File: config.mk
export PLATFORM = asap7
export DESIGN_NAME = seq_decoder
export DESIGN_NICKNAME = d
export VERILOG_FILES = /design/src/rtl/seq_decoder.sv
export SDC_FILE = /design/constraint.sdc
export NUM_CORES = 1
export LEC_CHECK = 0
export CAP_MARGIN = 40
export CORE_UTILIZATION = 32
export CORNER = BC
export CTS_BUF_LIST = BUFx4_ASAP7_75t_R BUFx8_ASAP7_75t_R
export DETAILED_ROUTE_END_ITERATION = 10
export DONT_BUFFER_PORTS = 1
export PLACE_DENSITY = 0.59
export SETUP_SLACK_MARGIN = 2.0
export SKIP_LAST_GASP = 1
export SLEW_MARGIN = 20
export SYNTH_ARGS = -nofsm -noshare
export SYNTH_HDL_FRONTEND = slang
export SYNTH_SLANG_ARGS = --single-unit
File: constraint.sdc
# times in ps, capacitances in fF
create_clock -name clk -period 160 [get_ports clk]
set_input_delay 16 -clock clk [delete_from_list [all_inputs] [get_ports clk]]
set_output_delay 16 -clock clk [all_outputs]
set_load 1 [all_outputs]
File: src/rtl/seq_decoder.sv
// -----------------------------------------------------------------------------
// seq_decoder
//
// Registered N_IN-to-2**N_IN decoder with valid/ready handshakes on both sides.
// Each accepted code produces one output beat, except in sweep mode, where it
// produces a run of one-hot beats from the start code up to the top code.
//
// Modes (sampled only when a code is accepted):
//   00 one-hot      out_dec[k] = (k == in_code)
//   01 thermometer  out_dec[k] = (k <= in_code)
//   10 sweep        one-hot beats for in_code, in_code+1, ..., OUT_W-1
//   11 reserved     decoded as one-hot
//
// Parameters:
//   N_IN   code width in bits, legal range 2..6
//   OUT_W  decoded width, fixed at 2**N_IN
//
// Ports:
//   clk        rising-edge clock
//   rst_n      asynchronous active-low reset
//   en         block enable; gates acceptance of new codes only
//   in_valid   input code present
//   in_ready   block can accept a code this cycle
//   in_code    code to decode, or sweep start code
//   mode       decode mode, see above
//   out_valid  out_dec/out_code hold a valid beat
//   out_ready  downstream accepts the beat
//   out_dec    registered decoded word
//   out_code   code that produced out_dec
//   busy       high while a sweep is in progress
// -----------------------------------------------------------------------------
module seq_decoder #(
  parameter int N_IN = 4,
  localparam int OUT_W = 2**N_IN
) (
  input  logic             clk,
  input  logic             rst_n,
  input  logic             en,
  input  logic             in_valid,
  output logic             in_ready,
  input  logic [N_IN-1:0]  in_code,
  input  logic [1:0]       mode,
  output logic             out_valid,
  input  logic             out_ready,
  output logic [OUT_W-1:0] out_dec,
  output logic [N_IN-1:0]  out_code,
  output logic             busy
);

  typedef enum logic [1:0] {
    IDLE  = 2'd0,
    HOLD  = 2'd1,
    SWEEP = 2'd2
  } state_t;

  state_t state;
  state_t state_nxt;

  logic             accept;
  logic             xfer;
  logic             sweep_last;
  logic [N_IN:0]    thermo_shift;
  logic [OUT_W-1:0] onehot_dec;
  logic [OUT_W-1:0] thermo_dec;
  logic [OUT_W-1:0] load_dec;

  assign accept     = in_valid & in_ready;
  assign xfer       = out_valid & out_ready;
  // A sweep never wraps, so the all-ones code is always its final beat.
  assign sweep_last = &out_code;

  // Decode the incoming code. The thermometer shift is one bit wider than the
  // code so that the top code shifts every ones bit out and inverts to all ones.
  always_comb begin
    onehot_dec          = '0;
    onehot_dec[in_code] = 1'b1;
    thermo_shift        = {1'b0, in_code} + (N_IN+1)'(1);
    thermo_dec          = ~({OUT_W{1'b1}} << thermo_shift);
    load_dec            = (mode == 2'b01) ? thermo_dec : onehot_dec;
  end

  // State register.
  always_ff @(posedge clk or negedge rst_n) begin
    if (!rst_n) begin
      state <= IDLE;
    end else begin
      state <= state_nxt;
    end
  end

  // Next-state logic. HOLD can accept a new code in the same cycle its beat
  // leaves, so it re-enters HOLD or SWEEP without a bubble.
  always_comb begin
    state_nxt = state;
    case (state)
      IDLE: begin
        if (accept) begin
          state_nxt = (mode == 2'b10) ? SWEEP : HOLD;
        end
      end
      HOLD: begin
        if (accept) begin
          state_nxt = (mode == 2'b10) ? SWEEP : HOLD;
        end else if (xfer) begin
          state_nxt = IDLE;
        end
      end
      SWEEP: begin
        if (xfer && sweep_last) begin
          state_nxt = IDLE;
        end
      end
      default: state_nxt = IDLE;
    endcase
  end

  // Outputs derived from state. A beat is held exactly when not IDLE, and a
  // sweep blocks new codes until its final beat has left.
  always_comb begin
    out_valid = (state != IDLE);
    busy      = (state == SWEEP);
    in_ready  = en & (state != SWEEP) & (~out_valid | out_ready);
  end

  // Output beat register. A new code loads the first beat; during a sweep
  // each transfer advances to the next code, shifting the one-hot bit up.
  // Nothing changes while a beat waits for out_ready.
  always_ff @(posedge clk or negedge rst_n) begin
    if (!rst_n) begin
      out_dec  <= '0;
      out_code <= '0;
    end else if (accept) begin
      out_dec  <= load_dec;
      out_code <= in_code;
    end else if (xfer && (state == SWEEP) && !sweep_last) begin
      out_dec  <= out_dec << 1;
      out_code <= out_code + N_IN'(1);
    end
  end

endmodule

==> results.md, run 1 <==
Status:
- The run finished, with violations left.
- The final reports fail on setup timing.

Timing:
- The period utilization is 109%.
- The slew at the pin with the worst max-slew slack is 70.6 ps.
- Setup repair after global routing could not meet its margin everywhere.
- The max-slew violation count is 0.
- Setup violations remaining at the end of the flow were counted as 21.
- The hold violation total from the final report was 0.
- In the final timing run, aggregate negative setup slack is -172 ps.
- The highest achievable clock rate is 5730 MHz.
- The worst path in the final design needs a cycle of 174 ps, including I/O delays and setup.
- Once routing completed, OpenROAD measured the worst setup slack at -14.4 ps.
- Clock skew on the completed layout was measured at 1.84 ps.
- The worst slew slack as a fraction of its limit is 77.9%.

Synth:
- After synthesis the netlist holds a flip-flop and latch count of 22.
- The sequential share of the synthesized area is 41.8%.
- The count of yosys warnings during synthesis is 1.
- Each instance of the synthesized netlist takes up on average 0.130 µm².
- The number of distinct standard cells referenced by the synthesized netlist is 29.
- Synthesis produced a netlist whose cell count is 153.
- The area of the mapped netlist is 20.0 µm².

Floorplan:
- The die outline area is 98.0 µm².
- The die is 9.90 µm wide.
- The area inside the core boundary is 59.2 µm².
- The floorplan has 28 rows.
- Pin placement for this block handled 34 I/O pins.
- The height of the die is 9.90 µm.
- The effective utilization at floorplan is 33.7%.

Power:
- For this design the static power due to leakage is 0.0133 µW.
- The power per unit of standard cell area is 40,200 nW/µm².
- The worst-case IR drop observed on VDD is 7.02 mV.

Routing:
- The number of iterations in the first detailed-routing pass is 4.
- After detailed routing, the average wire length per cell comes to 1.87 µm.
- The detailed router put a total of 185 µm of wire on M2.
- The wire length on M4 is 42 µm.
- After detailed routing, the total wire length is 491 µm.
- The sum of M3 wire segment lengths after detailed routing is 243 µm.
- Once detail routing completed, the nets flagged for antenna violations numbered 0.
- The number of DRC markers after the initial detailed-route iteration is 40.
- The detailed-route vias per instance is 6.38.
- The via count of the routed design is 1,678.
- The DRC violation count after routing is 0.

Critical path:
- Across all register-to-register paths, the minimum setup slack is -14 ps.
- STA classifies the critical path endpoint as an output port.
- For the worst setup path, the data required time is 144 ps.
- The arrival time at the worst endpoint is 158 ps.
- The setup path with the least slack is of type register to output port.
- STA classifies the critical path startpoint as a register.
- Along the worst path, the maximum fanout reaches 4.
- The number of cells on the worst reg-to-reg path is 6.

Final layout:
- The diode insertion count for antenna repair is 0.
- Cells with a size suffix above 1 make up 33.8% of the layout.
- Relative to the synthesized area, the layout overhead comes to 28.8%.
- The final design area excluding fillers is 25.7 µm².
- Leaving out fill and tap cells, the most frequent cells in the layout are INVx1 (30), DFFASRHQNx1 (22), TIEHIx1 (22).
- The number of nets in the layout is 219.
- The number of fill cells is 323.
- Leaving out fill and tap cells, the most frequent cell in the layout is INVx1.
- The finished layout holds 263 standard cells, fillers aside.

Place:
- Detailed placement finished with a half-perimeter wire length of 341 µm.
- At the end of routability-driven placement, the weighted congestion stood at 0.510.
- The worst setup timing slack at the placement stage is -12.2 ps.
- After detailed placement, the total cell area comes to 23.1 µm².
- Buffers placed on the I/O ports in this run total 0.
- The number of placed instances, taps included, is 236.

Clock tree:
- CTS saw 22 sinks.
- The clock insertion delay at the later pin of the skew report is 39 ps.
- The H-tree depth is 1.
- The tree is rooted in a BUFx4.
- TritonCTS built the clock tree.
- The number of clock buffers inserted by TritonCTS is 3.
- No sink is reached through more buffers than the 2 on the longest clock path.
- Clock-pin slew was measured on the worst setup and hold paths at 18 ps.

GRT:
- The global-route usage over all layers is 6.03%.
- The maximum number of pins on one net before global-route repair is 23.
- The number of global-route vias before repair came to 1,515.
- The leftover overflow at the end of global routing is 0.
- The first global-routing pass estimated 759 µm of wire.

Hold path:
- The worst hold path passes through 3 cells.
- The class of the tightest hold or removal check is input port to register.

Flow run:
- Across the run, the number of max-cap violations was 0.
-- layer usage --
layer	share of wire [%]	track usage (%)
M7	0	0
M6	0	0
M4	8.6	2.19
M3	49	12.5
M5	3.9	1.21
M2	38	13.3
-- stage by stage --
| step | hold WS [ps] | utilization [%] | total power, µW |
|---|---|---|---|
| floorplan | -0.903 | - | 732 |
| global placement | -0.411 | 39.0 | 829 |
| detailed placement | -0.445 | 39.0 | 831 |
| CTS | 0.111 | 43.0 | 1020 |
| global route | 0.997 | 43.4 | 1070 |
| finish | 1.32 | 43.4 | 1030 |
-- cell type report --
class                   count  area (µm²)  share of cell area (%)
multi-input cells          92        9.74                    37.9
flip-flops and latches     22        8.34                    32.4
repair buffers             37        3.24                    12.6
well taps                  56        1.63                    6.35
inverters                  30        1.31                    5.10
tie cells                  22       0.962                    3.74
clock buffers               4       0.481                    1.87
-- state kept, by name, summed over array words and instances, names as in the netlist --
register  count
out_dec      16
state         2
out_code      4
-- cells in the mapped netlist --
library cell | count | area (µm²)
NOR2x1 | 4 | 0.350
AND3x1 | 10 | 0.875
AND4x1 | 5 | 0.510
OAI22x1 | 1 | 0.146
OA211x2 | 4 | 0.467
OA21x2 | 9 | 0.919
OR3x2 | 1 | 0.102
AO32x1 | 9 | 1.05
AOI21x1 | 2 | 0.233
BUFx4f | 1 | 0.117
XNOR2x2 | 1 | 0.160
AO21x1 | 21 | 1.84
AND4x2 | 1 | 0.117
AO22x1 | 1 | 0.131
NAND2x1 | 2 | 0.175
OAI21x1 | 1 | 0.117
OR2x2 | 4 | 0.350
TIEHIx1 | 1 | 0.0437
AND2x2 | 4 | 0.350
NAND2x2 | 1 | 0.146
BUFx6f | 2 | 0.292
DFFASRHQNx1 | 22 | 8.34
BUFx2 | 6 | 0.437
OR4x1 | 1 | 0.102
INVx1 | 30 | 1.31
AND2x4 | 1 | 0.146
AOI211x1 | 1 | 0.175
OR3x1 | 1 | 0.0875
AO221x1 | 6 | 0.875
-- timing repair --
item,4_1_cts,5_1_grt
setup buffers,4,2
hold buffers,15,1
gates resized for setup,4,1
gates cloned,1,0
endpoints found under the setup margin,21,22
endpoints found under the hold margin,36,1
pin swaps,12,7
-- logic make-up after synthesis --
| group | Yosys count | synth area share, % |
|---|---|---|
| other | 1 | 0.219 |
| AOI/OAI and AO/OA | 55 | 29.8 |
| buffers and inverters | 39 | 10.8 |
| and+or+nand+nor | 35 | 16.6 |
| DFF | 22 | 41.8 |
| xor gates and xnor gates | 1 | 0.804 |
-- report_power, final --
group          total [µW]  switching, µW  internal, µW
sequential            359           39.0           320
clock                 138           64.5          73.2
combinational         536            269           267
total                1030            372           661
-- final timing paths --
kind                                                 to               startpoint
worst max-delay path                           in_ready     state[0]$_DFFE_PN0P_
min in group asynchronous        out_dec[1]$_DFFE_PN0P_                    rst_n
worst min-delay path            out_code[0]$_DFFE_PN0P_               in_code[0]
worst min register to register  out_dec[15]$_DFFE_PN0P_  out_dec[15]$_DFFE_PN0P_
worst max register to register  out_code[2]$_DFFE_PN0P_  out_code[0]$_DFFE_PN0P_
max in group asynchronous       out_dec[11]$_DFFE_PN0P_                    rst_n
-- worst max-delay path, cell delays in order (launching register included) --
cell and delay, ps:
DFFASRHQNx1 47, BUFx6f 18, NAND2x2 9, OAI21x1 12
AND2x2 18, BUFx3 14
Note: power is estimated with default switching activity, not from simulation.
==> inputs of run 2 (changes only) <==
- CORE_UTILIZATION: 32 -> 35
- PLACE_DENSITY: 0.59 -> 0.62
==> run 2 against run 1 <==
- the run ends with hold timing, setup timing unresolved
- power shrank 0.79%
- sequential power is essentially flat
- sequential share of layout area shrank 0.18 points
- die area shrank 6.9%
- combinational power grew 3.9%
- flip-flop and latch count is the same
- first-iteration DRC count grew 80%
- clock skew is essentially flat
- largest power group unchanged
==> results.md, run 2 (synthesis results as in run 1) <==
Hold path:
- The worst hold path belongs to the class input port to register.
- The worst hold path begins at en.
- The depth of the worst hold-timing path is 2.
- For hold timing, the worst endpoint is out_dec[0]$_DFFE_PN0P_.

Timing:
- The final hold slack is -6.81 ps.
- Setup repair after global routing could not meet its margin everywhere.
- The total setup violations reported at the end of the flow is 23.
- Of the available clock period, the critical path in the final layout requires 115%.
- Setup slack on the critical path of the routed design comes to -24.1 ps.
- The max-slew violation count is 0.
- For the pin with the worst max-slew slack, the measured transition is 80.0 ps.
- The worst pin sits at a relative slew slack of 75.0%.
- The worst path in the final design needs a cycle of 184 ps, including I/O delays and setup.
- On the final layout, the worst clock skew is 1.89 ps.
- The hold violation total from the final report is 1.
- The highest achievable clock rate is 5430 MHz.

Final layout:
- The library cell used most frequently in the layout, excluding fill and tap cells, is INVx1.
- In the final layout, the registers with the most flip-flops are out_dec (16), out_code (4), state (2).
- The number of fill cells is 294.
- The synthesis-to-layout area growth is 29.5%.
- The number of non-filler instances in the completed layout is 261.
- The final design area excluding fillers is 25.9 µm².
- After the last flow step, the layout net total stands at 220.
- The diode insertion count for antenna repair is 0.
- Of the cells placed in the final design, the portion with a size suffix greater than 1 is 34.3%.
- The most flop-heavy register is out_dec.
- The register with the most flip-flops in the layout has 16 of them.
- In the layout the commonest cells are INVx1 (29), DFFASRHQNx1 (22), TIEHIx1 (22).

Critical path:
- The highest net fanout along the worst path is 5.
- In this design, the largest share of critical-path delay is due to flip-flops.
- The worst setup path is captured at a register.
- The endpoint identified for the worst register-to-register timing path is out_code[2]$_DFFE_PN0P_.
- On the worst path, the slowest cell contributes a delay of 55 ps.
- The critical-path cell with the highest stage delay is DFFASRHQNx1.
- The number of cells on the worst reg-to-reg path is 6.
- In this run the worst setup path begins at state[0]$_DFFE_PN0P_.
- The sum of buffers and inverters on the critical path is 2.
- The arrival time at the worst endpoint is 211 ps.
- The worst register-to-register path begins at state[0]$_DFFE_PN0P_.
- The worst setup path is launched from a register.
- In this run the register-to-register setup slack is -24 ps.
- The critical path runs through a total of 6 cells.
- The critical path data required time is 187 ps.
- Counting stages on the worst path, the most repeated cell is OA21x2.
- The critical path is of the register to register type.
- The critical path goes through BUFx3, AND4x2, BUFx6f, OA21x2, OA21x2, AO221x1.

GRT:
- The global-route usage over all layers is 6.92%.
- The first global-routing pass estimated 786 µm of wire.
- The maximum number of pins on one net before global-route repair is 23.
- The number of global-route vias before repair was 1,631.
- Global routing finished with a remaining overflow of 0.

Routing:
- The DRC violation count after routing is 0.
- The detail route stage leaves a number of antenna-violating nets equal to 0.
- The wire length per cell after detailed routing is 1.91 µm.
- The number of DRC markers after the initial detailed-route iteration is 72.
- The number of iterations in the first detailed-routing pass is 2.
- The routed wire length is 498 µm.
- The via count of the routed design is 1,749.
- After detailed routing, the number of vias per cell comes to 6.70.

Status:
- The flow ran to the end, but the final reports show violations.
- The final reports fail on hold timing, setup timing.

Clock tree:
- The root buffer cell chosen for the clock tree is BUFx4.
- The number of buffers on the longest clock path is 2.
- The clock tree from TritonCTS is built.
- The CTS clock-pin slew for the worst setup and hold paths is 17 ps.
- The clock insertion delay at the later pin of the skew report is 39 ps.
- The total of hold buffers inserted after clock tree synthesis is 15.
- The clock drives 22 sinks.
- The number of clock buffers inserted by TritonCTS is 3.
- The H-tree depth is 1.

Power:
- For this design the ratio of total power to cell area is 39,600 nW/µm².
- The share of total power dissipated in the clock network is 10.3%.
- Of the total power, the share spent switching nets is 36.7%.
- Sequential cells burn 35.3% of the power.
- In this run the static leakage power is 0.0137 µW.
- Combinational cells account for 54.4% of the total power.
- The switching power summed over all nets is 376 µW.
- Cell internal power was estimated by the tool at 649 µW.
- The maximum VDD drop is 7.85 mV.

Place:
- The weighted congestion reported at the end of routability-driven placement is 0.521.
- The total placed instance area is 23.3 µm².
- The half-perimeter wire length after placement is 353 µm.
- Before CTS, the worst setup slack after placement is -10.1 ps.
- Including well taps, the total number of placed cells is 236.
- The total of buffers placed on input and output ports is 0.

Floorplan:
- 34 I/O pins were placed.
- The die outline area is 91.2 µm².
- The floorplan has 27 rows.
- For this configuration, the core starts out at a cell density of 36.5%.
- The die width is 9.55 µm.
- The height of the die is 9.55 µm.
- The core region is 54.7 µm².

Flow run:
- Across the run, the number of max-cap violations was 0.
==> run 2: cell count changes in the layout (fill, tap and decap cells not counted) <==
| cell | change |
|---|---|
| INVx4 | +1 |
| AND2x4 | +2 |
| AND2x2 | -2 |
| INVx1 | -1 |
| BUFx4f | -2 |
| BUFx2 | -1 |
| BUFx6f | +2 |
| NAND2x1 | +1 |
| BUFx8 | -1 |
| AND3x1 | -1 |
| BUFx3 | +2 |
| AND3x4 | +1 |
| NAND2x2 | -1 |
==> run 2: repair_timing <==
item,4_1_cts,5_1_grt
gates resized for setup,7,3
endpoints found under the hold margin,36,1
endpoints found under the setup margin,22,23
setup buffers,4,1
pin swaps,12,2
cloned,2,0
==> run 2: power groups by stage <==
stage	clock [µW]	sequential, µW	combinational (µW)
2_1_floorplan	0	375	356
3_3_place_gp	0	368	476
3_5_place_dp	0	369	482
4_1_cts	108	362	542
5_1_grt	112	366	581
6_report	106	362	557
==> run 2: through the flow <==
stage	util, %	total power, µW	setup TNS, ps
final	47.2	1020	-348
after global routing	47.2	1060	-446
after CTS	46.8	1010	-274
after detailed placement	42.6	851	-136
after global placement	42.6	844	-108
after floorplan	-	732	-232
==> run 2: cell type report <==
class / count / area (µm²) / share of cell area [%]
clock buffer: 3 / 0.306 / 1.18
inverter: 30 / 1.36 / 5.25
multi-input combinational: 92 / 9.91 / 38.4
sequential: 22 / 8.34 / 32.3
tap: 54 / 1.57 / 6.09
tie: 22 / 0.962 / 3.72
timing repair buffer: 38 / 3.40 / 13.1
==> run 2: per-layer routing <==
| metal | vias to the layer above | global-route usage, % | wire [µm] |
|---|---|---|---|
| M7 | - | 0 | 0 |
| M6 | 0 | 0 | 0 |
| M5 | 0 | 1.87 | 21 |
| M4 | 26 | 2.20 | 53 |
| M3 | 135 | 14.9 | 251 |
| M2 | 964 | 14.4 | 170 |
| M1 | 624 | - | - |
==> run 2: worst max-delay path by stage <==
stage                              endpoint
global route        out_code[2]$_DFFE_PN0P_
detailed placement  out_dec[12]$_DFFE_PN0P_
finish              out_code[2]$_DFFE_PN0P_
CTS                                in_ready
global placement     out_dec[3]$_DFFE_PN0P_
floorplan            out_dec[5]$_DFFE_PN0P_
==> inputs of run 3 (changes only) <==
- CORE_UTILIZATION: 35 -> 55
- HOLD_SLACK_MARGIN: unset -> 12.0
- PLACE_DENSITY: 0.62 -> 0.85
==> run 3 against run 2 <==
- the run still ends with hold timing, setup timing unresolved
- critical path depth did not move
- register-to-register slack improved by 5 ps
- sequential share of layout area down 0.52 points
- wire length grew 4.6%
- global-route usage rose by 2.7 points
- worst setup slack improved by 4.9 ps
- first-iteration DRC count rose by 2.8%
- largest cell class unchanged
==> results.md, run 3 (synthesis results as in run 1) <==
Routing:
- After detailed routing, the wire length on M2 is 148 µm.
- The detailed-route vias per instance is 7.07.
- Dividing the detail-routed wire length by the instance count gives 1.95 µm.
- Before antenna repair, the detailed router went through 4 iterations.
- Detailed routing placed a total of 275 µm of wire on M3.
- The wire length on M4 is 69 µm.
- For this run, design rule violations remaining after detail routing come to 0.
- The count of nets left with antenna violations once routing finished came out at 0.
- The routed wire length is 521 µm.
- The number of DRC markers after the initial detailed-route iteration is 74.
- The routed layout has 1,888 vias.

Critical path:
- In this run the register-to-register setup slack is -19 ps.
- The most prevalent standard cell on the critical path is OA21x2.
- The critical path data required time is 188 ps.
- The slowest stage of the critical path belongs to the cell DFFASRHQNx1.
- Walking the worst path, the cells encountered are OR4x1, AND4x2, BUFx6f, OA21x2, OA21x2, AO221x1.
- On the critical path the largest part of the delay comes from simple AND/OR/NAND/NOR gates.
- The launch point of the worst reg-to-reg path is out_code[2]$_DFFE_PN0P_.
- The highest net fanout along the worst path is 7.
- On the worst path, the slowest cell contributes a delay of 49 ps.
- Data arrives at the worst endpoint at 207 ps.
- The sum of buffers and inverters on the critical path is 1.
- The startpoint-to-endpoint class of the critical path is register to register.
- The startpoint type of the worst setup path is a register.
- The critical path capture point type is a register.
- The number of cells on the worst reg-to-reg path is 6.
- In this run the critical register-to-register path is captured at out_code[2]$_DFFE_PN0P_.

Hold path:
- The worst hold path terminates at out_code[2]$_DFFE_PN0P_.
- The class of the tightest hold or removal check is input port to register.
- Counting instances, the worst hold path has a depth of 1.
- The hold path startpoint is in_code[2].

Clock tree:
- At the later pin of the worst-skew pair, clock insertion delay measures 39 ps.
- The H-tree depth is 1.
- The clock net sink count is 22.
- TritonCTS built the clock tree.
- The number of buffers on the longest clock path is 2.
- Clock tree synthesis selected as its root buffer the cell BUFx4.
- After clock tree synthesis, the clock-pin slew on the worst setup and hold paths is 17 ps.
- The number of clock buffers inserted by TritonCTS is 3.

GRT:
- The number of global-route vias before repair was 1,721.
- Global routing consumed, on the M3 layer, 21.8% of the routing resources.
- The global routing usage on M4 is 2.83%.
- Across every metal layer, demand over resource in global routing totals 9.63%.
- For this run, global-route usage on M2 was measured as 18.1%.
- The layer with the highest usage after global routing is M3.
- The first-pass GRT wire length is 794 µm.
- The maximum number of pins on one net before global-route repair is 23.
- Summed over all layers, the global routing overflow is 0.

Flow run:
- Across the run, the number of max-cap violations was 0.

Power:
- Summed over all cells, the static leakage comes to 0.0139 µW.
- For this design the ratio of total power to cell area is 38,500 nW/µm².
- Net switching is 37.4% of the power.
- The switching power summed over all nets is 378 µW.
- Combinational logic is responsible for 53.6% of the overall power.
- The sequential fraction of design power is 35.9%.
- The maximum VDD drop is 10.3 mV.
- The clock network fraction of total power is 10.4%.
- The internal power contribution is 632 µW.
- Summing internal, switching and leakage power gives 1010 µW.

Final layout:
- In the final layout, the registers with the most flip-flops are out_dec (16), out_code (4), state (2).
- The register with the most flip-flops in the final layout is out_dec.
- The library cells used most frequently in the layout, excluding fill and tap cells, are BUFx2 (33), INVx1 (30), DFFASRHQNx1 (22), TIEHIx1 (22), AO21x1 (21).
- Counting the fill cells in the layout gives 170.
- The register with the most flip-flops in the layout has 16 of them.
- The diode insertion count for antenna repair is 0.
- The most common cell after layout, fill and taps aside is BUFx2.
- The utilization after layout is 73.8%.
- Compared with the post-synthesis result, the final layout area differs by 31.6%.
- The fraction of layout instances using a drive strength above 1 is 38.1%.
- The finished layout holds 267 standard cells, fillers aside.
- The number of nets in the layout is 236.
- Summing all non-filler instances in the final layout gives an area of 26.3 µm².

Timing:
- Setup repair after global routing could not meet its margin everywhere.
- The minimum setup slack in the final design is -19.2 ps.
- Setup violations remaining at the end of the flow were counted as 22.
- The max-slew violation count is 0.
- The tightest hold path in the finished design has a slack of -16.0 ps.
- The hold violation total from the final report came to 3.
- The worst slew slack as a fraction of its limit is 78.6%.
- For the pin with the worst max-slew slack, the measured transition is 68.5 ps.
- The setup skew after layout is 1.65 ps.
- After layout, the worst path uses 112% of the clock period.
- The highest achievable clock rate is 5580 MHz.
- The time the final worst path needs with I/O delays and setup is 179 ps.

Floorplan:
- The number of top-level pins is 34.
- From left edge to right edge, the die measures 8.02 µm.
- The number of rows created at floorplan is 22.
- The die covers 64.4 µm².
- The die is 8.02 µm tall.
- The area inside the core boundary is 35.6 µm².
- For this configuration, the core starts out at a cell density of 56.1%.

Place:
- The weighted congestion reported at the end of routability-driven placement is 0.564.
- Input and output buffers added on the ports amount to 0.
- The half-perimeter wire length after placement is 334 µm.
- The placed instances occupy a cell area of 22.7 µm².
- The number of placed instances, taps included, is 224.

Status:
- The run finished, with violations left.
- The checks that failed: hold timing, setup timing.
[run 3: cell types whose count changed in the layout (fill, tap and decap cells not counted), sizes merged]
cell,before,now
BUF,41,57
[run 3: area by class of cell]
class	count	area [µm²]	area share, %
multi-input cells	92	9.68	36.8
flip-flops and latches	22	8.34	31.7
repair buffers	54	4.39	16.7
inverters	30	1.31	4.99
well taps	44	1.28	4.88
tie cells	22	0.962	3.66
clock buffers	3	0.306	1.17
[run 3: power by group through the flow]
| stage | Clock [µW] | Combinational [µW] | Sequential [µW] |
|---|---|---|---|
| floorplan | 0 | 356 | 375 |
| global placement | 0 | 446 | 369 |
| detailed placement | 0 | 456 | 372 |
| CTS | 105 | 522 | 362 |
| global route | 110 | 561 | 367 |
| finish | 105 | 542 | 363 |
[run 3: how the worst max path moves through the flow]
stage                                 start                      end  cells past startpoint
global route        out_code[0]$_DFFE_PN0P_  out_code[2]$_DFFE_PN0P_                      6
finish              out_code[2]$_DFFE_PN0P_  out_code[2]$_DFFE_PN0P_                      6
global placement    out_code[2]$_DFFE_PN0P_   out_dec[9]$_DFFE_PN0P_                      6
detailed placement  out_code[2]$_DFFE_PN0P_  out_code[2]$_DFFE_PN0P_                      6
CTS                 out_code[2]$_DFFE_PN0P_  out_code[2]$_DFFE_PN0P_                      6
floorplan           out_code[0]$_DFFE_PN0P_   out_dec[5]$_DFFE_PN0P_                      6
[run 3: timing repair]
item,4_1_cts,5_1_grt
endpoints found under the hold margin,43,4
endpoints found under the setup margin,22,23
pin swaps,8,4
hold buffers,33,1
setup buffers,4,2
cloned,1,0
gates resized for setup,2,1
[run 3: worst register-to-register path: stages (launching register included)]
cell and delay [ps]:
DFFASRHQNx1 49, OR4x1 18, AND4x2 37, BUFx6f 18
OA21x2 16, OA21x2 15, AO221x1 15
[run 3: through the flow]
step	hold slack (ps)	setup slack [ps]	TNS (ps)
floorplan	-0.903	-19.0	-232
global placement	-0.327	-10.9	-124
detailed placement	-0.336	-14.5	-171
CTS	-17.2	-14.3	-172
global route	-17.8	-19.4	-334
finish	-16.0	-19.2	-306
[run 3: layer usage]
layer  part of all wire, %  vias up
M7                       0        -
M6                       0        0
M5                     5.2        0
M4                      13       43
M3                      53      204
M2                      28      985
M1                       -      656
